[src/rtl/alu_seq_unit.sv]
// alu_seq_unit
//   Handshaked arithmetic/logic unit between the issue stage and write-back.
//   One {op, a, b} transaction is taken on the input valid/ready port. The result
//   is returned, registered, on the output valid/ready port. ADD/SUB/AND/OR/XOR
//   and illegal opcodes complete in one cycle. MUL is an iterative shift-add
//   that takes WIDTH steps.
//
//   Optional feature macro: ALU_FLAGS_EN adds the flag_c/flag_z/flag_v outputs.
//
// Ports
//   clk        rising-edge clock
//   rst_n      synchronous reset, active low
//   in_valid   transaction offered          in_ready   unit accepts this cycle
//   op[2:0]    000 ADD 001 SUB 010 MUL 011 AND 100 OR 101 XOR, 11x illegal
//   a, b       unsigned operands (WIDTH)
//   out_valid  result present               out_ready  consumer takes result
//   out        result, low WIDTH bits       out_err    result from illegal op
//   flag_c/z/v carry/zero/overflow (ALU_FLAGS_EN only)
module alu_seq_unit #(
  parameter int WIDTH = 8
) (
  input  logic             clk,
  input  logic             rst_n,
  input  logic             in_valid,
  output logic             in_ready,
  input  logic [2:0]       op,
  input  logic [WIDTH-1:0] a,
  input  logic [WIDTH-1:0] b,
  output logic             out_valid,
  input  logic             out_ready,
  output logic [WIDTH-1:0] out,
  output logic             out_err
`ifdef ALU_FLAGS_EN
  ,
  output logic             flag_c,
  output logic             flag_z,
  output logic             flag_v
`endif
);

  localparam int CNTW = $clog2(WIDTH + 1);

  localparam logic [2:0] OP_ADD = 3'b000;
  localparam logic [2:0] OP_SUB = 3'b001;
  localparam logic [2:0] OP_MUL = 3'b010;
  localparam logic [2:0] OP_AND = 3'b011;
  localparam logic [2:0] OP_OR  = 3'b100;
  localparam logic [2:0] OP_XOR = 3'b101;

  typedef enum logic [1:0] {S_IDLE, S_MUL, S_DONE} state_t;

  state_t             state;
  logic [CNTW-1:0]    cnt;
  logic [2*WIDTH-1:0] mcand_p1;
  logic [2*WIDTH-1:0] acc_p1;
  logic [WIDTH-1:0]   mplier_p1;
  logic [2*WIDTH-1:0] acc_nxt;
  logic               accept;

  logic [WIDTH-1:0]   sum_c;
  logic [WIDTH-1:0]   dif_c;
  logic [WIDTH-1:0]   res_c;
  logic               err_c;

  // DONE with out_ready set behaves like IDLE so results can stream with no bubble.
  assign in_ready = (state == S_IDLE) | ((state == S_DONE) & out_ready);
  assign accept   = in_valid & in_ready;
  assign acc_nxt  = mplier_p1[0] ? (acc_p1 + mcand_p1) : acc_p1;

  // Stage 0: single-cycle result from the live operands
  always_comb begin
    sum_c = a + b;
    dif_c = a + ~b + {{(WIDTH-1){1'b0}}, 1'b1};
    res_c = '0;
    err_c = 1'b0;
    case (op)
      OP_ADD:  res_c = sum_c;
      OP_SUB:  res_c = dif_c;
      OP_MUL:  res_c = '0;
      OP_AND:  res_c = a & b;
      OP_OR:   res_c = a | b;
      OP_XOR:  res_c = a ^ b;
      default: err_c = 1'b1;
    endcase
  end

`ifdef ALU_FLAGS_EN
  logic c_c;
  logic v_c;

  // Unsigned carry from wrap detection; signed overflow from operand/result sign bits.
  always_comb begin
    c_c = 1'b0;
    v_c = 1'b0;
    case (op)
      OP_ADD: begin
        c_c = (sum_c < a);
        v_c = (a[WIDTH-1] == b[WIDTH-1]) & (sum_c[WIDTH-1] != a[WIDTH-1]);
      end
      OP_SUB: begin
        c_c = (a >= b);
        v_c = (a[WIDTH-1] != b[WIDTH-1]) & (dif_c[WIDTH-1] != a[WIDTH-1]);
      end
      default: begin
        c_c = 1'b0;
        v_c = 1'b0;
      end
    endcase
  end
`endif

  // Stage 1: FSM, multiply iteration and output registers
  always_ff @(posedge clk) begin
    if (!rst_n) begin
      state     <= S_IDLE;
      out_valid <= 1'b0;
      out       <= '0;
      out_err   <= 1'b0;
      cnt       <= '0;
`ifdef ALU_FLAGS_EN
      flag_c    <= 1'b0;
      flag_z    <= 1'b0;
      flag_v    <= 1'b0;
`endif
    end else begin
      case (state)
        S_IDLE, S_DONE: begin
          if ((state == S_DONE) && out_ready) begin
            state     <= S_IDLE;
            out_valid <= 1'b0;
          end
          if (accept) begin
            if (op == OP_MUL) begin
              state     <= S_MUL;
              mcand_p1  <= {{WIDTH{1'b0}}, a};
              mplier_p1 <= b;
              acc_p1    <= '0;
              cnt       <= '0;
            end else begin
              state     <= S_DONE;
              out_valid <= 1'b1;
              out       <= res_c;
              out_err   <= err_c;
`ifdef ALU_FLAGS_EN
              flag_c    <= c_c;
              flag_z    <= (res_c == '0);
              flag_v    <= v_c;
`endif
            end
          end
        end
        S_MUL: begin
          acc_p1    <= acc_nxt;
          mcand_p1  <= mcand_p1 << 1;
          mplier_p1 <= mplier_p1 >> 1;
          cnt       <= cnt + CNTW'(1);
          // Last step: publish the freshly accumulated product directly.
          if (cnt == CNTW'(WIDTH - 1)) begin
            state     <= S_DONE;
            out_valid <= 1'b1;
            out       <= acc_nxt[WIDTH-1:0];
            out_err   <= 1'b0;
`ifdef ALU_FLAGS_EN
            flag_c    <= |acc_nxt[2*WIDTH-1:WIDTH];
            flag_z    <= (acc_nxt[WIDTH-1:0] == '0);
            flag_v    <= |acc_nxt[2*WIDTH-1:WIDTH];
`endif
          end
        end
        default: state <= S_IDLE;
      endcase
    end
  end

endmodule

[config.mk]
export PLATFORM = asap7
export DESIGN_NAME = alu_seq_unit
export DESIGN_NICKNAME = d
export VERILOG_FILES = /design/src/rtl/alu_seq_unit.sv
export SDC_FILE = /design/constraint.sdc
export NUM_CORES = 1
export LEC_CHECK = 0
export BUFFER_PORTS_ARGS = -buffer_cell BUFx2_ASAP7_75t_R
export CAP_MARGIN = 10
export CORE_AREA = 1 1 10.9 11.1
export CORNER = BC
export DETAILED_ROUTE_END_ITERATION = 16
export DIE_AREA = 0 0 11.9 12.1
export PLACE_DENSITY = 0.73
export SETUP_SLACK_MARGIN = 15.0
export SYNTH_ARGS = -nofsm -noshare
export SYNTH_HDL_FRONTEND = slang
export SYNTH_SLANG_ARGS = --single-unit
[constraint.sdc]
# times in ps, capacitances in fF
create_clock -name clk -period 830 [get_ports clk]
set_input_delay 41.5 -clock clk [delete_from_list [all_inputs] [get_ports clk]]
set_output_delay 41.5 -clock clk [all_outputs]
set_load 5 [all_outputs]
==> results, run 1 <==
- The final cell count without fillers is 496.
- The placed instances occupy a cell area of 50.9 µm².
- The worst pin sits at a relative slew slack of 50.3%.
- For this run, the number of Yosys warnings is 1.
- After clock tree synthesis, the clock-pin slew on the worst setup and hold paths is 28 ps.
- The number of buffer and inverter instances along the worst setup path is 1.
- The clock network latency to the later pin of the worst-skew pair is 41 ps.
- At the end of the flow the core is filled with cells to 52.4%.
- For this run, the detailed router's first-pass iteration total came to 4.
- In this run the static leakage power is 33.2 nW.
- The final-layout worst hold slack is 29.0 ps.
- The worst path meets setup with 530 ps of slack.
- The share of async-settable or async-resettable flops after synthesis is 0%.
- In this run the worst path has a maximum fanout of 33.
- The number of diodes is 0.
- The data required time of the worst path is 862 ps.
- After synthesis, the cell types taking the most area are DFFHQNx1, OA211x2, AO21x1, XNOR2x2, OR3x1.
- The number of nets in the layout is 450.
- The cell at the root of the clock tree is BUFx2.
- In the detailed route, the total length drawn on M3 is 509 µm.
- The total die area is 144 µm².
- The aggregate global-route resource usage is 8.80%.
- The sequential element share of the synthesized area is 23.8%.
- The deepest clock path buffer count is 2.
- The tool flagged a number of max-cap violations equal to 0.
- After layout, the design draws a total of 0.266 mW.
- The achievable frequency is 3.33 GHz.
- The post-CTS setup-driven buffer insertion count is 0.
- The clock period minus worst slack is 300 ps.
- Setup repair after global routing left no endpoint under its margin.
- Once placement completed, the tool counted placed cells totaling 489.
- The kind of end point of the critical path is a flop.
- Of the cells placed in the final design, the portion with a size suffix greater than 1 is 36.5%.
- Synthesis produced a netlist whose cell count is 411.
- The cell taking the most area after synthesis is DFFHQNx1.
- Dividing the final minimum period by the clock period gives 36.2%.
- The worst clock skew is 3.87 ps.
- The power spent charging and discharging nets is 0.0971 mW.
- After synthesis, the mean cell area works out to 0.119 µm².
- At the pin with the least slew margin, the transition time is 159 ps.
- The flow ran to the end, and the final reports show no timing, DRC or antenna violations.
- The final count of pins violating max slew is 0.
- Of the total power, the share spent switching nets is 36.5%.
- Summing all non-filler instances in the final layout gives an area of 51.4 µm².
- In the routed layout, each cell is associated on average with a via count of 7.55.
- At the end of routability-driven placement, the weighted congestion stood at 0.547.
- The portion of synthesized cell area occupied by the leading cell type is 23.8%.
- The worst-case IR drop observed on VDD is 1.82 mV.
- After detailed routing, the average wire length per cell comes to 2.06 µm.
- The core region is 98.2 µm².
- The arrival time at the worst endpoint is 332 ps.
- The M4 routed wirelength is 95 µm.
- The DRC marker count from the first detailed-route iteration is 97.
- The H-tree was split into 2 levels.
- In this run, the combinational gates consume 44.0% of the power.
- In the final routing, the length of wire on M2 measures 393 µm.
- For this design the top-level I/O count stands at 34.
- The most used flip-flop cell after synthesis is DFFHQNx1.
- The most numerous cell type found on the critical path is AO21x1.
- The number of design rule violations left after detail routing is 0.
- The count of buffers inserted at the top-level ports is 33.
- For this configuration, the core starts out at a cell density of 49.9%.
- The final layout contains routed wiring with a total length of 1020 µm.
- Traced cell by cell, the critical path runs through INVx1, AND2x2, OR2x2, NAND2x1, AO21x1, AO21x1.
- The overall die height is 12.1 µm.
- The number of gates resized after CTS is 0.
- In this run the core area contains 37 standard-cell rows.
- The min-delay analysis places its worst path in the category input pin to flop.
- STA classifies the critical path startpoint as a flop.
- The clock buffer count from CTS is 5.
- On the worst path, the slowest cell contributes a delay of 80 ps.
- The family with the most delay on the worst path is simple AND/OR/NAND/NOR gates.
- The floorplan die width is 11.9 µm.
- The setup TNS after final layout is 0 ps.
- The total number of vias is 3746.
- The internal power contribution is 0.169 mW.
- The count of different cell masters after synthesis is 39.
- Setup violations remaining at the end of the flow were counted as 0.
- By startpoint and endpoint, the worst setup path is classified as flop to flop.
- The largest net degree at the start of global routing is 34.
- The final hold violation count is 0.
- The mapped netlist covers 49.0 µm².
- The number of nets produced by synthesis is 439.
- The power per unit of standard cell area is 5170 nW/µm².
- Of the total power, the clock network draws 12.9%.
- The TritonCTS sink count is 40.
- The sequential share of power is 43.1%.
- The detail route stage leaves a number of antenna-violating nets equal to 0.
- The filler cells instantiated in the layout total 521.
- In this run, post-CTS hold repair placed 0 buffers.
- Detailed placement ended at an HPWL of 772 µm.
- The via count of the first global-routing pass is 3441.
- The first global-routing pass estimated 1640 µm of wire.
- OpenSTA, run right after detailed placement, puts the worst setup slack at 530 ps.
- The CTS tree is done.
- The synthesized flop and latch total is 40.
- The area growth from synthesis to layout is 5.00%.
- The slowest library cell on the worst path is DFFHQNx1.
- The total grt overflow is 0.
## registers in the layout, indices dropped and copies added, names as in the netlist
signal	flops
mplier_p1	8
mcand_p1	8
state	2
out	8
out_valid	1
acc_p1	8
out_err	1
cnt	4
## power by group through the flow
stage          Combinational [mW]  Clock (mW)  Sequential (mW)
4_1_cts                     0.117      0.0347            0.115
5_1_grt                     0.122      0.0370            0.116
3_5_place_dp                0.117           0            0.117
2_1_floorplan               0.114           0            0.111
3_3_place_gp                0.116           0            0.117
6_report                    0.117      0.0344            0.115
## area by class of cell
type | instances | area, µm² | area share (%)
Multi-Input combinational cell | 290 | 32.4 | 63.0
Timing Repair Buffer | 33 | 2.41 | 4.68
Tap cell | 74 | 2.16 | 4.20
Clock inverter | 2 | 0.146 | 0.284
Sequential cell | 40 | 11.7 | 22.7
Clock buffer | 5 | 0.365 | 0.709
Inverter | 52 | 2.30 | 4.48
## cell usage after synthesis, types with 2 or more instances
library cell,count
AND3x1,19
OR3x1,31
BUFx6f,6
AO21x1,33
OA22x2,2
FAx1,5
NOR2x1,12
AO221x1,3
DFFHQNx1,40
OR2x2,7
OA31x2,3
AO22x1,8
OA222x2,2
AOI211x1,3
AND4x1,6
OAI21x1,5
AO222x2,2
NAND2x1,17
BUFx3,5
XOR2x2,5
AO32x1,8
INVx1,50
AOI22x1,2
OA211x2,30
AND2x2,17
MAJx2,8
OR5x1,3
INVx2,2
XNOR2x2,17
XNOR2x1,4
AOI21x1,17
BUFx2,18
OA21x2,15
## cell usage in the layout, fill, tap and decap left out
| cell | count |
|---|---|
| INVx1 | 50 |
| DFFHQNx1 | 40 |
| BUFx2 | 38 |
| AO21x1 | 33 |
| OR3x1 | 31 |
| OA211x2 | 30 |
| AND3x1 | 19 |
| AND2x2 | 17 |
| NAND2x1 | 17 |
| XNOR2x2 | 17 |
| AOI21x1 | 17 |
| OA21x2 | 15 |
| NOR2x1 | 12 |
| AO32x1 | 8 |
| MAJx2 | 8 |
| AO22x1 | 8 |
| OR2x2 | 7 |
| AND4x1 | 6 |
| OAI21x1 | 5 |
| XOR2x2 | 5 |
| FAx1 | 5 |
| XNOR2x1 | 4 |
| OR5x1 | 3 |
| AO221x1 | 3 |
| AOI211x1 | 3 |
| OA31x2 | 3 |
| OA222x2 | 2 |
| INVx2 | 2 |
| AO222x2 | 2 |
| OA22x2 | 2 |
| AOI22x1 | 2 |
| INVx3 | 2 |
| AND2x4 | 1 |
| OR4x1 | 1 |
| AND3x2 | 1 |
| AO22x2 | 1 |
| AO21x2 | 1 |
| OAI22x1 | 1 |
## path summary, 6_finish.rpt
path | startpoint | end | slack (ps) | depth (start not counted)
max reg2reg | state[0]$_SDFFE_PN0P_ | acc_p1[1]$_SDFFCE_PN0P_ | 530 | 6
min reg2reg | mplier_p1[6]$_DFFE_PP_ | mplier_p1[6]$_DFFE_PP_ | 37 | 1
max | state[0]$_SDFFE_PN0P_ | acc_p1[1]$_SDFFCE_PN0P_ | 530 | 6
min | b[7] | mplier_p1[7]$_SDFFCE_PP0P_ | 29 | 3
## per-layer routing
| metal | vias to the layer above | track usage (%) | part of all wire (%) |
|---|---|---|---|
| M5 | 0 | 2.05 | 2.1 |
| M7 | - | 0 | 0 |
| M4 | 23 | 2.45 | 9.3 |
| M3 | 208 | 17.6 | 50 |
| M6 | 0 | 0 | 0 |
| M2 | 2055 | 20.7 | 39 |
| M1 | 1460 | - | - |
## worst register-to-register path, stage by stage (launching register included)
cell and delay [ps]:
DFFHQNx1 80, INVx1 19, AND2x2 46, OR2x2 35, NAND2x1 67, AO21x1 33, AO21x1 14
## logic make-up after synthesis
group           share of synthesized area (%)
compound gates                           32.2
simple gates                             21.1
buf+inv                                  10.1
flops                                    23.8
xor+xnor                                 8.63
fa+ha+maj                                4.23
Note: power is estimated with default switching activity, not from simulation.
==> run 2: changes to the inputs <==
Settings changed: PLACE_DENSITY 0.73 to 0.76.
Clock period 830 ps to 250 ps, I/O delays scaled along.
==> run 2 against run 1 <==
Effect of this change:
- the run now ends with setup timing unresolved
- first-iteration DRC count fell by 40%
- non-clock buffer count rose by 29
- total power rose to 3.5 times the previous value
- routed wire length rose by 0.49%
- clock power rose to 3.4 times the previous value
- count of clock-buffer cells in the layout did not move
- core utilization rose by 2.7 points
- register-to-register slack got worse by 560 ps
- worst hold slack got worse by 20 ps
- final area rose by 5.2%
- setup slack got worse by 560 ps
- sequential share of layout area fell by 1.1 points
- highest routed layer unchanged
==> results, run 2 (synthesis results as in run 1) <==
- The power per unit of standard cell area is 17200 nW/µm² (+230%).
- The cell at the root of the clock tree is BUFx2.
- The total non-filler cell area in the finished layout is 54.1 µm² (+5.2%).
- Relative to the synthesized area, the layout overhead comes to 10.4%.
- The length in cells of the worst reg-to-reg path is 11 (+5).
- The routed wire length was 1030 µm (+0.49%).
- The leakage power summed over all cells is 36.1 nW (+8.9%).
- The largest net degree at the start of global routing was 33 (-2.9%).
- The post-placement setup slack is -29.2 ps (-559 ps).
- The destination of the worst register-to-register timing path is out[6]$_SDFFE_PN0P_.
- The placement-stage cell area was 53.3 µm² (+4.7%).
- STA classifies the critical path startpoint as a flop.
- The total grt overflow was 0 (unchanged).
- The flow ran to the end, but the final reports show violations.
- The TritonCTS sink count is 40 (unchanged).
- TritonCTS built the clock tree.
- The power spent charging and discharging nets is 0.332 mW (+240%).
- The DRC marker count from the first detailed-route iteration came to 58 (-40%).
- The count of antenna-violating nets left after detailed routing is 0 (unchanged).
- The total number of vias is 3897 (+4.0%).
- The core utilization of the finished layout was 55.1% (+2.7 points).
- The library cell used most frequently in the layout, excluding fill and tap cells, is INVx1.
- The total length of routed M3 wires is 529 µm (+3.9%).
- The deepest clock path buffer count is 2 (unchanged).
- The M4 routed wirelength is 98 µm (+3.2%).
- The placeable core region is 98.2 µm² (unchanged).
- The first-pass GRT wire length is 1650 µm (+0.67%).
- The part of the power in combinational logic was 48.1% (+4.1 points).
- The data required time of the worst path came to 282 ps (-580 ps).
- For hold timing, the worst endpoint is mcand_p1[0]$_SDFFCE_PP0P_.
- The peak ir drop on the vdd network came to 7.47 mV (+310%).
- The count of buffers inserted at the top-level ports is 33 (unchanged).
- The clock network latency to the later pin of the worst-skew pair was 41 ps (about the same).
- The count of placed standard cells including taps is 515 (+5.3%).
- The via count of the first global-routing pass is 3505 (+1.9%).
- The number of nets in the layout is 479 (+6.4%).
- The max-capacitance violation count is 0 (unchanged).
- The number of design rule violations left after detail routing came to 0 (unchanged).
- The worst setup path is of the flop to flop kind.
- The number of H-tree branching levels is 2 (unchanged).
- The final worst-path cycle share was 111% (+75 points).
- The worst relative slew slack came to 72.1% (+22 points).
- The arrival time at the worst endpoint was 310 ps (-22 ps).
- The pin slew with the least headroom to its limit was 89.3 ps (-69.7 ps).
- The total routed wire length on the M2 layer is 377 µm (-4.1%).
- The sum of net half-perimeters after detailed placement is 790 µm (+2.4%).
- The share of total power in the clock network came to 12.5% (-0.4 points).
- The clock transition at the register clock pins on the worst setup and hold paths after CTS is 29 ps (+2 ps).
- The area of the multi-input gates came to 32.4 µm² (+0.18%).
- The global placement routability congestion is 0.549 (+0.40%).
- The final worst-path setup slack is -28.0 ps (-558 ps).
- The clock buffer count from CTS is 5 (unchanged).
- The floorplan die width came to 11.9 µm (unchanged).
- The post-route total power was 0.928 mW (+250%).
- The final setup violation count is 3 (+3).
- The number of diodes was 0 (unchanged).
- The launch instance of the worst min-delay path is a[0].
- The starting utilization of the core area came to 49.9% (unchanged).
- The number of gates resized after CTS is 0 (unchanged).
- In this run the worst hold path is classified as input pin to flop.
- The sequential share of power is 39.4% (-3.7 points).
- The worst register-to-register path begins at mcand_p1[2]$_DFFE_PP_.
- The detailed-routing iteration count for the pre-antenna-repair pass is 3 (-1).
- The top-level I/O count was 34 (unchanged).
- The achievable frequency came to 3.60 GHz (+7.9%).
- The checks that failed: setup timing.
- The cell row count is 37 (unchanged).
- The share of final-layout standard cells stronger than drive strength 1 came to 40.8% (+4.3 points).
- The number of vias per cell is 7.42 (-1.7%).
- The final hold violation count is 0 (unchanged).
- The critical-path maximum fanout is 5 (-85%).
- The register cell area after layout came to 11.7 µm² (+0.13%).
- The proportion of total power due to net switching came to 35.8% (-0.69 points).
- The kind of end point of the critical path is a flop.
- The most critical setup path has its startpoint at mcand_p1[2]$_DFFE_PP_.
- The aggregate global-route resource usage was 8.77% (-0.032 points).
- Routed signal wires occupy layers up through M5.
- The average wire per standard cell was 1.95 µm (-5.1%).
- The total die area is 144 µm² (unchanged).
- The overall die height was 12.1 µm (unchanged).
- The setup slack of the most critical reg-to-reg path is -28 ps (-558 ps).
- The final count of pins violating max slew is 0 (unchanged).
- The worst clock skew came to 3.85 ps (-0.0182 ps).
- Setup repair after global routing could not meet its margin everywhere.
- The final cell count without fillers is 525 (+5.8%).
- The library cells used most frequently in the layout, excluding fill and tap cells, are INVx1, DFFHQNx1, BUFx2.
- The internal power contribution is 0.596 mW (+250%).
- The count of filler cells inserted in the layout is 538 (+3.3%).
- The clock period minus worst slack came to 278 ps (-22.0 ps).
- The worst hold path cell count was 4 (+1).
run 2: cell count changes in the layout (fill, tap and decap cells not counted):
cell	delta
DFFHQNx2	+1
BUFx6f	+1
BUFx2	+1
BUFx3	+27
AND2x2	-1
DFFHQNx1	-1
AND2x4	+1
run 2: cell type report:
type	instances	area share (%)
sequential	40	21.6
tap	74	3.99
timing repair buffer	62	9.22
clock buffer	5	0.674
inverter	52	4.26
clock inverter	2	0.270
multi-input combinational	290	60.0
run 2: how the worst max path moves through the flow:
stage / endpoint
3_5_place_dp: out[6]$_SDFFE_PN0P_
4_1_cts: out[6]$_SDFFE_PN0P_
3_3_place_gp: out[6]$_SDFFE_PN0P_
6_report: out[6]$_SDFFE_PN0P_
2_1_floorplan: out[6]$_SDFFE_PN0P_
5_1_grt: out[6]$_SDFFE_PN0P_
run 2: per-layer routing:
layer | vias to the layer above | GRT usage (%)
M2 | 2122 | 20.3
M5 | 0 | 1.76
M1 | 1516 | -
M7 | - | 0
M4 | 23 | 1.74
M6 | 0 | 0
M3 | 236 | 18.5
run 2: stage by stage:
step                      TNS [ps]  hold slack, ps
after global placement       -41.7            35.2
after floorplan              -60.4            21.7
after detailed placement     -49.9            36.1
after global routing         -65.1            8.67
final                        -46.3            8.95
after CTS                    -44.4            7.88
run 2: power groups by stage:
stage	logic, mW	registers (mW)	clock network, mW
CTS	0.446	0.365	0.117
detailed placement	0.443	0.375	0
global route	0.463	0.369	0.122
finish	0.447	0.366	0.116
floorplan	0.384	0.368	0
global placement	0.439	0.374	0
run 2: repair_timing:
action | 4_1_cts | 5_1_grt
hold buffers | 1 | 0
gates cloned | 0 | 0
pin swaps | 3 | 0
hold endpoints to repair | 1 | 0
endpoints found under the setup margin | 3 | 4
setup buffers | 2 | 0
run 2: critical path, cell delays in order, from the launching register on:
cell,delay (ps)
DFFHQNx1,49
OA222x2,28
OR3x1,22
INVx1,11
FAx1,17
MAJx2,25
MAJx2,20
XOR2x2,24
AND2x4,14
XNOR2x1,17
OA31x2,23
OA211x2,19
==> run 3: changes to the inputs <==
Settings changed: CORE_AREA 1 1 10.9 11.1 to 1 1 10 10.2, CTS_BUF_LIST from default to BUFx4_ASAP7_75t_R BUFx8_ASAP7_75t_R, DIE_AREA 0 0 11.9 12.1 to 0 0 11 11.2, PLACE_DENSITY 0.76 to 0.85.
Clock period 250 ps to 290 ps, I/O delays scaled along.
==> run 3 against run 2 <==
Effect of this change:
- total power is 14% lower
- global-route usage is 1.3 points higher
- die area is 14% lower
- combinational power is 19% lower
- clock power hardly changed
- sequential cell count stayed put
- worst hold slack worse by 6.9 ps
- via count is 1.3% lower
- routed wire length is 2.0% lower
- count of clock-buffer cells in the layout stayed put
- clock skew is 1.7 ps lower
- the flow now finishes without violations
==> results, run 3 (synthesis results as in run 1) <==
- The flow ran to the end, and the final reports show no timing, DRC or antenna violations.
- The global placement routability congestion was 0.597 (+8.8%).
- The worst clock skew is 2.18 ps (-1.67 ps).
- The count of filler cells inserted in the layout is 447 (-17%).
- Setup repair after global routing could not meet its margin everywhere.
- The arrival time at the worst endpoint is 311 ps (about the same).
- The sum of net half-perimeters after detailed placement is 777 µm (-1.7%).
- The number of vias per cell was 7.67 (+3.4%).
- The number of diodes came to 0 (unchanged).
- The number of hold buffers added after CTS is 0 (-1).
- The leakage power summed over all cells is 35.0 nW (-3.1%).
- The launch instance of the worst min-delay path is b[7].
- The final-layout worst hold slack is 2.10 ps (-6.85 ps).
- Leaving out fill and tap cells, the most frequent cell in the layout is INVx1.
- In this run the worst hold path is classified as input pin to flop.
- The share of final-layout standard cells stronger than drive strength 1 came to 38.6% (-2.2 points).
- The placement-stage cell area is 51.6 µm² (-3.2%).
- The length in cells of the worst reg-to-reg path is 11 (unchanged).
- The total die area was 123 µm² (-14%).
- The placeable core region came to 79.9 µm² (-19%).
- The setup slack of the most critical reg-to-reg path is 15 ps (+43 ps).
- The power per unit of standard cell area is 15300 nW/µm² (-11%).
- The overall die height is 11.2 µm (-7.4%).
- The floorplan die width is 11 µm (-7.6%).
- Walking the worst path, the cells encountered are OA211x2, OR3x1, INVx1, FAx1, MAJx2, MAJx2, XOR2x2, AND2x4, XNOR2x1, OA31x2, OA211x2.
- The total non-filler cell area in the finished layout was 52.5 µm² (-2.8%).
- The deepest clock path buffer count is 2 (unchanged).
- The via count of the first global-routing pass came to 3547 (+1.2%).
- Leaving out fill and tap cells, the most frequent cells in the layout are INVx1, DFFHQNx1, AO21x1, BUFx2, OR3x1.
- The total number of vias is 3845 (-1.3%).
- The clock transition at the register clock pins on the worst setup and hold paths after CTS is 18 ps (-11 ps).
- The clock period minus worst slack is 275 ps (-2.98 ps).
- The starting utilization of the core area was 61.3% (+11 points).
- The setup TNS after final layout is 0 ps (+46.3 ps).
- The achievable frequency is 3.64 GHz (+1.1%).
- The final worst-path cycle share is 94.8% (-16 points).
- The count of antenna-violating nets left after detailed routing came to 0 (unchanged).
- The data required time of the worst path came to 326 ps (+44 ps).
- The slowest library cell on the worst path is DFFHQNx2.
- The max-capacitance violation count was 0 (unchanged).
- The final setup violation count is 0 (-3).
- The clock buffer count from CTS is 5 (unchanged).
- In this run the critical register-to-register path is launched from mcand_p1[1]$_DFFE_PP_.
- The core utilization of the finished layout is 65.8% (+11 points).
- The number of design rule violations left after detail routing was 0 (unchanged).
- The TritonCTS sink count came to 40 (unchanged).
- The area of the multi-input gates was 32.4 µm² (unchanged).
- The average wire per standard cell is 2.01 µm (+2.7%).
- The CTS tree is done.
- The count of buffers inserted at the top-level ports is 33 (unchanged).
- STA classifies the critical path startpoint as a flop.
- Compared with the post-synthesis result, the final layout area differs by 7.29%.
- The routed wire length is 1010 µm (-2.0%).
- The worst hold path cell count is 3 (-1).
- The DRC marker count from the first detailed-route iteration is 88 (+52%).
- The post-route total power was 0.803 mW (-14%).
- The final hold violation count is 0 (unchanged).
- The number of gates resized after CTS is 0 (unchanged).
- In this run the critical register-to-register path is captured at out[6]$_SDFFE_PN0P_.
- The detailed-routing iteration count for the pre-antenna-repair pass is 4 (+1).
- The cell row count came to 33 (-11%).
- The largest net degree at the start of global routing is 33 (unchanged).
- The top-level I/O count is 34 (unchanged).
- The total grt overflow is 0 (unchanged).
- For hold timing, the worst endpoint is mplier_p1[7]$_SDFFCE_PP0P_.
- The clock network latency to the later pin of the worst-skew pair was 42 ps (about the same).
- The peak ir drop on the vdd network is 4.59 mV (-39%).
- The final count of pins violating max slew is 0 (unchanged).
- The cell at the root of the clock tree is BUFx4.
- The aggregate global-route resource usage was 10.1% (+1.3 points).
- The kind of end point of the critical path is a flop.
- The first-pass GRT wire length is 1630 µm (-1.3%).
- The critical-path maximum fanout was 3 (-2).
- The register cell area after layout is 11.7 µm² (unchanged).
- The pin slew with the least headroom to its limit is 130 ps (+41.0 ps).
- The stage delay of the slowest cell on the critical path is 45 ps (-4 ps).
- The worst relative slew slack is 59.3% (-13 points).
- The worst setup path is of the flop to flop kind.
- The number of H-tree branching levels is 2 (unchanged).
- The number of nets in the layout is 463 (-3.3%).
[run 3: area by class of cell]
| class | instances | area share, % |
|---|---|---|
| sequential | 40 | 22.2 |
| tap | 66 | 3.66 |
| inverter | 52 | 4.38 |
| timing repair buffer | 46 | 6.74 |
| clock buffer | 5 | 0.971 |
| multi-input combinational | 290 | 61.7 |
| clock inverter | 2 | 0.277 |
[run 3: worst max path at each step]
stage | depth (start not counted) | from | slack [ps] | endpoint
CTS | 11 | mcand_p1[2]$_DFFE_PP_ | 15 | out[6]$_SDFFE_PN0P_
floorplan | 11 | mcand_p1[1]$_DFFE_PP_ | 4 | out[6]$_SDFFE_PN0P_
global route | 11 | mcand_p1[2]$_DFFE_PP_ | 9 | out[6]$_SDFFE_PN0P_
detailed placement | 11 | mcand_p1[2]$_DFFE_PP_ | 7 | out[6]$_SDFFE_PN0P_
global placement | 11 | mcand_p1[2]$_DFFE_PP_ | 10 | out[6]$_SDFFE_PN0P_
finish | 11 | mcand_p1[1]$_DFFE_PP_ | 15 | out[6]$_SDFFE_PN0P_
[run 3: routing by layer]
| metal | GRT usage [%] | vias up | wire length [µm] |
|---|---|---|---|
| M1 | - | 1483 | - |
| M3 | 20.9 | 245 | 501 |
| M4 | 2.82 | 32 | 116 |
| M6 | 0 | 0 | 0 |
| M5 | 1.96 | 0 | 25 |
| M2 | 22.9 | 2085 | 362 |
| M7 | 0 | - | 0 |
[run 3: power by group]
| group | switching [mW] | leakage, nW | internal, mW | total, mW |
|---|---|---|---|---|
| logic | 0.164 | 28.3 | 0.200 | 0.363 |
| clock network | 0.0724 | 0.478 | 0.0449 | 0.117 |
| registers | 0.0489 | 6.22 | 0.273 | 0.322 |
[run 3: what timing repair did]
item	CTS	global route
setup endpoints to repair	1	1
gates cloned	0	0
pin swaps	1	1
setup buffers	2	1
[run 3: critical path: cells and delay by family, from the launching register on]
kind,cells,cell delay (ps)
adders and majority gates,3,62
xor gates and xnor gates,2,41
buffers and inverters,1,12
AOI/OAI and AO/OA,3,72
and+or+nand+nor,2,37
DFF,1,45
[run 3: per-stage QoR]
step,std cells,worst slack [ps]
after floorplan,411,4.40
after global placement,491,10.1
after detailed placement,491,7.08
after CTS,500,15.5
after global routing,501,8.80
final,501,14.9
